--- src/rtl/store_stage.sv ---
// store_stage: serializes a squeezed rate block into W-bit ready/valid words, tracking the owed output length.
// Optional STORE_STAGE_TAIL_MASK_EN zeroes the unused high bits of a partial final word.
module store_stage #(
  parameter int W        = 64,
  parameter int RATE_MAX = 1344
) (
  input  logic                clk,
  input  logic                rst,
  input  logic [RATE_MAX-1:0] rate_output,
  input  logic                output_buffer_we,
  input  logic [31:0]         output_size,
  input  logic [1:0]          operation_mode,
  input  logic                copy_control_regs_en,
  output logic                output_buffer_ready,
  input  logic                ready_i,
  output logic                valid_o,
  output logic [W-1:0]        data_out,
  output logic                last_o
);
  localparam logic [0:0] EMPTY = 1'b0;
  localparam logic [0:0] DRAIN = 1'b1;
  localparam int LW = $clog2(W);
  logic [0:0]          state_q, state_d;
  logic [RATE_MAX-1:0] sr_q, sr_d;
  logic [31:0]         rem_q, rem_d;
  logic [4:0]          wpb_q, wpb_d;
  logic [4:0]          idx_q, idx_d;
  logic                done;
  assign done = rem_q <= 32'(W);
  always_comb begin
    state_d = state_q;
    sr_d    = sr_q;
    rem_d   = rem_q;
    wpb_d   = wpb_q;
    idx_d   = idx_q;
    if (state_q == EMPTY) begin
      if (copy_control_regs_en) begin
        rem_d = output_size;
        wpb_d = operation_mode == 2'b00 ? 5'd21 : 5'd17;
      end
      if (output_buffer_we && rem_q != '0) begin
        sr_d    = rate_output;
        idx_d   = '0;
        state_d = DRAIN;
      end
    end else if (ready_i) begin
      sr_d    = sr_q >> W;
      idx_d   = idx_q + 5'd1;
      rem_d   = done ? '0 : rem_q - 32'(W);
      state_d = (done || idx_q == wpb_q - 5'd1) ? EMPTY : DRAIN;
    end
  end
  always_ff @(posedge clk) begin
    if (rst) begin
      state_q <= EMPTY;
      sr_q    <= '0;
      rem_q   <= '0;
      wpb_q   <= 5'd21;
      idx_q   <= '0;
    end else begin
      state_q <= state_d;
      sr_q    <= sr_d;
      rem_q   <= rem_d;
      wpb_q   <= wpb_d;
      idx_q   <= idx_d;
    end
  end
  assign output_buffer_ready = state_q == EMPTY;
  assign valid_o             = state_q == DRAIN;
  assign last_o              = valid_o && done;
`ifdef STORE_STAGE_TAIL_MASK_EN
  // remaining is never 0 while draining, so a shift of rem_q[LW-1:0] keeps at least one bit
  assign data_out = rem_q < 32'(W) ? sr_q[W-1:0] & ~({W{1'b1}} << rem_q[LW-1:0]) : sr_q[W-1:0];
`else
  assign data_out = sr_q[W-1:0];
`endif
endmodule

--- config.mk ---
export PLATFORM = ihp-sg13g2
export DESIGN_NAME = store_stage
export DESIGN_NICKNAME = d
export VERILOG_FILES = /design/src/rtl/store_stage.sv
export SDC_FILE = /design/constraint.sdc
export NUM_CORES = 2
export LEC_CHECK = 0
export ABC_AREA = 0
export BUFFER_PORTS_ARGS = -buffer_cell sg13g2_buf_2
export CORE_MARGIN = 24
export CORE_UTILIZATION = 45
export DETAILED_ROUTE_END_ITERATION = 6
export PLACE_DENSITY = 0.68
export SYNTH_ARGS = -nofsm -noshare
export SYNTH_HDL_FRONTEND = slang
export SYNTH_SLANG_ARGS = --single-unit
export TNS_END_PERCENT = 10
--- constraint.sdc ---
create_clock -name clk -period 2.2 [get_ports clk]
set_clock_uncertainty 0.05 [all_clocks]
set_input_delay 0.33 -clock clk [delete_from_list [all_inputs] [get_ports clk]]
set_output_delay 0.33 -clock clk [all_outputs]
set_load 0.02 [all_outputs]
### After elaboration in Yosys (flattened, before gate mapping)

Cells that the tools add are included.

* logic and storage cells: 37
* flip-flop bits (word level): 1387
* input port bits: 1383
* output and inout bits: 67

* reductions and logical operators: 10
* add/subtract/negate cells: 3
* magnitude comparators: 1
* equality and inequality tests: 2
* multiplexer cells: 15
* bitwise logic cells: 1

Operators with widths (count)
* two-way mux 1344 bit: 3
* two-way mux 32 bit: 4
* less-or-equal comparator 32 x 7 -> 1 bit, second input constant: 1
* nonzero test 32 bit: 1
* subtractor 32 x 7 -> 32 bit, second input constant: 1
* two-way mux 5 bit: 3
* AND reduction 2 bit: 3
* adder 5 x 1 -> 5 bit, second input constant: 1
* == test 5 bit: 1
* subtractor 5 x 1 -> 5 bit, second input constant: 1
* two-way mux 1 bit: 4
* nonzero test 2 bit: 2
* two-way mux 3 bit: 1
* logical AND 1 bit: 2
* zero test 2 bit: 1
* != test 2 bit, second input constant: 1
* logical OR 1 bit: 1
* inverter 1 bit: 1

### Longest topological paths before layout

* depth in word-level cells: 6
* depth in mapped cells: 14
* gate-level depth less buffers: 5

### Least setup slack after synthesis

No wires, ideal clock.

* kind: register -> output
* from: register rem_q[20]
* to: output last_o
* cell stages (with the launch flop): 9
* path buffers: 4
* setup slack: 0.534 ns
* required time: 1.820 ns
* arrival time: 1.286 ns
* path through: dfrbpq_1 > buf_8 > nor4_2 > nand4_1 > or4_1 > buf_1 > buf_2 > buf_2 > nor2_1

* longest elaborated chain between the ends: 2

RTL lines
* start: declaration: line 25 `logic [31:0] rem_q, rem_d;`
* start signal: assignment: line 63 `rem_q <= rem_d;`
* less-or-equal comparator 32 x 7 -> 1 bit: line 29 `assign done = rem_q <= 32'(W);`
* logical AND 1 bit: line 70 `assign last_o = valid_o && done;`
* end: declaration: line 18 `output logic last_o`

Every way passes these cells.

### Worst setup path in the final report

* from: register rem_q[20]
* to: register sr_q[251]

* longest elaborated chain between the ends: 4

RTL lines
* nonzero test 32 bit: line 41 `if (output_buffer_we && rem_q != '0) begin`
* logical AND 1 bit: line 41
* nonzero test 2 bit (no line)
* AND reduction 2 bit (no line)
* end signal: assignment: line 62 `sr_q <= sr_d;`
* end: declaration: line 24 `logic [RATE_MAX-1:0] sr_q, sr_d;`

Every way passes these cells.
A chain may end at the register's enable or synchronous reset.

==> summary.md <==
| Metric | Value |
|---|---|
| Status | finished with violations |
| Failing checks | fanout limit |
| Placeable Area | 299,000 sq um |
| Boundary Pins | around 1,500 |
| TNS Setup | 0 ps |
| N_taps | 0 |
| Metal2 WL | about 220 mm |
| Layout Nets | around 14,000 |
| CP Data Arrival Time | 2310 ps |
| Layout area overhead | 36.8% |
| CP Data Required Time | 2380 ps |
| Worst-path clk slew | 30 ps |
| Syn avg cell area | about 17 sq um |
| Drt first pass iters | 7 |
| FF-to-FF setup slack | between 70 and 80 ps |
| Yosys cell types | 32 |
| Slew margin rel. | 83.3% |
| RSZ-0062 raised after global routing | yes |
| Die width | between 500 and 600 um |
| LEAKAGE | 8560 nW |
| WL Metal3 | about 200 mm |
| Pre-CTS setup slack | -106 ps |
| Max IR drop VDD | ~0.017 V |
| Slew Viols, Final | 0 |
| Share of cells above drive strength 1 | ~16% |
| DP HPWL | roughly 370 mm |
| Fillers | roughly 15,000 |
| Worst skew pair latency | between 400 and 500 ps |
| Worst hold slack | between 100 and 150 ps |
| Top sig layer | Metal5 |
| Clock sinks | 1,383 |
| Routed WL | 468 mm |
| Max-fanout violation count | 1 |
| Antenna Nets Post-Route | 0 |
| Clock Path Buffers | 4 |
| Tightest Hold Check Type | input port to flop |
| Max Clk Rate | ~0.47 GHz |
| CTS tree | built |
| Worst-path fanout max | 8 |
| Largest net degree at the start of global routing | 17 |
| Reg-to-reg critical path startpoint | rem_q[20] |
| Global-route wire length before repair | roughly 650 mm |
| Footprint of the multi-input gates | 55,300 sq um |
| Routed wl Metal4 | about 37 mm |
| Post-Synthesis Cells | a little over 8,000 |
| CTS H-Tree Depth | 5 |
| Root Driver | buf_16 |
| Max cap viols | 0 |
| Via-to-Cell Ratio | around 6.4 |
| Port Buf Inserts | between 1,000 and 1,500 |
| TritonCTS Buffers | roughly 220 |
| Initial Util | between 40% and 50% |
| Tcrit/Tclk final | about 97% |
| Vias | a little over 80,000 |
| Post-synthesis sequential area ratio | between 40% and 50% |
| Initial antenna violation count | 19 |
| CP Capture Type | flop |
| Placed cell count | 11,400 |
| Final setup margin | between 70 and 80 ps |
| GRT Util Overall | between 10% and 20% |
| Crit start category | flop |
| Final Wtd Congestion | around 0.63 |
| Number of remaining DRC errors | 0 |
| Grt total ovfl | 0 |
| Die Span Y | 597 um |
| Die area | ~360,000 sq um |
| Fin cells | around 13,000 |
| Power Density | 412 nW/um^2 |
| Final hold violations | 0 |
| Sequential cell area | 67,800 sq um |
| Final-report setup violation count | 0 |
| Floorplan row count | roughly 140 |
| Vias in the first global route | a little under 80,000 |
| WS Path Type | flop to flop |
| CP Launch Point | rem_q[20] |
| Hold path start | rate_output[881] |
| Starting DRT DRC Count | between 8,000 and 9,000 |
| Synth Cell Area | approximately 140,000 sq um |
| Final min period | 2120 ps |
| Ys Warns | 1 |
| Routed len/inst | between 30 and 40 um |
| Slew @ Worst Pin | 420 ps |
| Seq cells post-synth | 1,383 |
critical path: stages (launching register included):
cell and delay (ps):
dfrbpq_2 210, nor4_2 190, nand4_1 140, buf_2 120
nor4_2 140, buf_2 130, o21ai_1 100, buf_8 150
buf_4 100, buf_1 110, buf_2 130, a221oi_1 330
synth_stat cells (all sizes together):
| cell | n | area [sq um] |
|---|---|---|
| and3 | 4 | 50.8 |
| or3 | 1 | 12.7 |
| a221oi | 1292 | 18800 |
| dfrbpq | 1383 | 67800 |
| xnor2 | 7 | 102 |
| and4 | 1 | 14.5 |
| inv | 83 | 452 |
| nand2 | 24 | 174 |
| nand2b | 1286 | 11700 |
| nor2 | 1292 | 9380 |
| a21o | 5 | 63.5 |
| a21oi | 33 | 299 |
| nor4 | 9 | 142 |
| nand3 | 30 | 272 |
| nor2b | 5 | 45.4 |
| or4 | 2 | 29.0 |
| a22oi | 7 | 75.9 |
| nand4 | 12 | 131 |
| o21ai | 1462 | 13300 |
| or2 | 4 | 36.3 |
| and2 | 69 | 626 |
| xor2 | 1 | 14.5 |
| nand3b | 4 | 50.8 |
| buf | 1039 | 12100 |
| tiehi | 1 | 7.26 |
| nor3 | 7 | 63.5 |
power breakdown:
| group | switching (W) | internal [W] | total (W) |
|---|---|---|---|
| registers | 0.00133 | 0.0381 | 0.0394 |
| logic | 0.00740 | 0.00583 | 0.0132 |
| clock network | 0.00818 | 0.0155 | 0.0237 |
| total | 0.0169 | 0.0594 | 0.0763 |
per-layer routing:
metal   vias to the layer above  global-route usage [%]
Metal5                        -                   0.347
Metal2                    38100                    38.0
Metal4                      219                    1.77
Metal1                    37900                       -
Metal3                     4518                    25.6
final cells by class:
class                      count  share of cell area, %
sequential                  1383                   36.5
multi-input combinational   5557                   29.8
timing repair buffer        3929                   22.2
clock buffer                 235                   5.75
tie                         1383                   5.41
inverter                      83                  0.244
antenna                        4                 0.0117
clock inverter                 1                0.00293
per-stage QoR:
stage	instance area (sq um)	power, W	util, %
floorplan	146000	0.0471	-
global placement	160000	0.0509	53.5
detailed placement	160000	0.0512	53.5
CTS	185000	0.0757	62.1
global route	185000	0.0784	62.1
finish	185000	0.0763	62.1
worst paths after layout:
kind,to,cells after the start
max,sr_q[251],11
min,sr_q[881],3
max reg2reg,sr_q[251],11
min reg2reg,rem_q[5],2
flip-flops by register name (all words and copies together), names as in the netlist:
name and cells:
rem_q 32, wpb_q 1, idx_q 5, valid_o 1, sr_q 1344
cells by family (layout without fill, tap and decap cells):
family / Yosys count / in the layout / synth area share [%]
compound gates: 2799 / 2799 / 23.9
other cells: 1 / 1387 / 0.00535
buf+inv: 1122 / 4248 / 9.29
flops: 1383 / 1383 / 50.0
xor+xnor: 8 / 8 / 0.0856
simple gates: 2750 / 2750 / 16.7
placed cells by master (no fill, tap or decap), types with 5 or more instances in the layout:
| master | n |
|---|---|
| nor2_1 | 1291 |
| dfrbpq_1 | 1379 |
| nand2_1 | 24 |
| nand2b_1 | 1286 |
| buf_16 | 243 |
| a21oi_1 | 33 |
| buf_1 | 1314 |
| o21ai_1 | 1462 |
| buf_8 | 58 |
| buf_2 | 1590 |
| nor3_1 | 6 |
| a221oi_1 | 1292 |
| and2_1 | 69 |
| xnor2_1 | 7 |
| buf_4 | 46 |
| nand3_1 | 30 |
| nor4_2 | 5 |
| nor2b_1 | 5 |
| a22oi_1 | 7 |
| inv_1 | 84 |
| tiehi | 1383 |
| nand4_1 | 12 |
| dlygate4sd3_1 | 913 |
| a21o_1 | 5 |
timing repair:
| item | in CTS | in global routing |
|---|---|---|
| pin swaps | 3 | 6 |
| hold buffers | 912 | 1 |
| endpoints found under the setup margin | 62 | 227 |
| setup buffers | 5 | 5 |
| gates resized for setup | 8 | 25 |
| hold endpoints to repair | 912 | 1 |
Power figures use the tool's default switching activity.
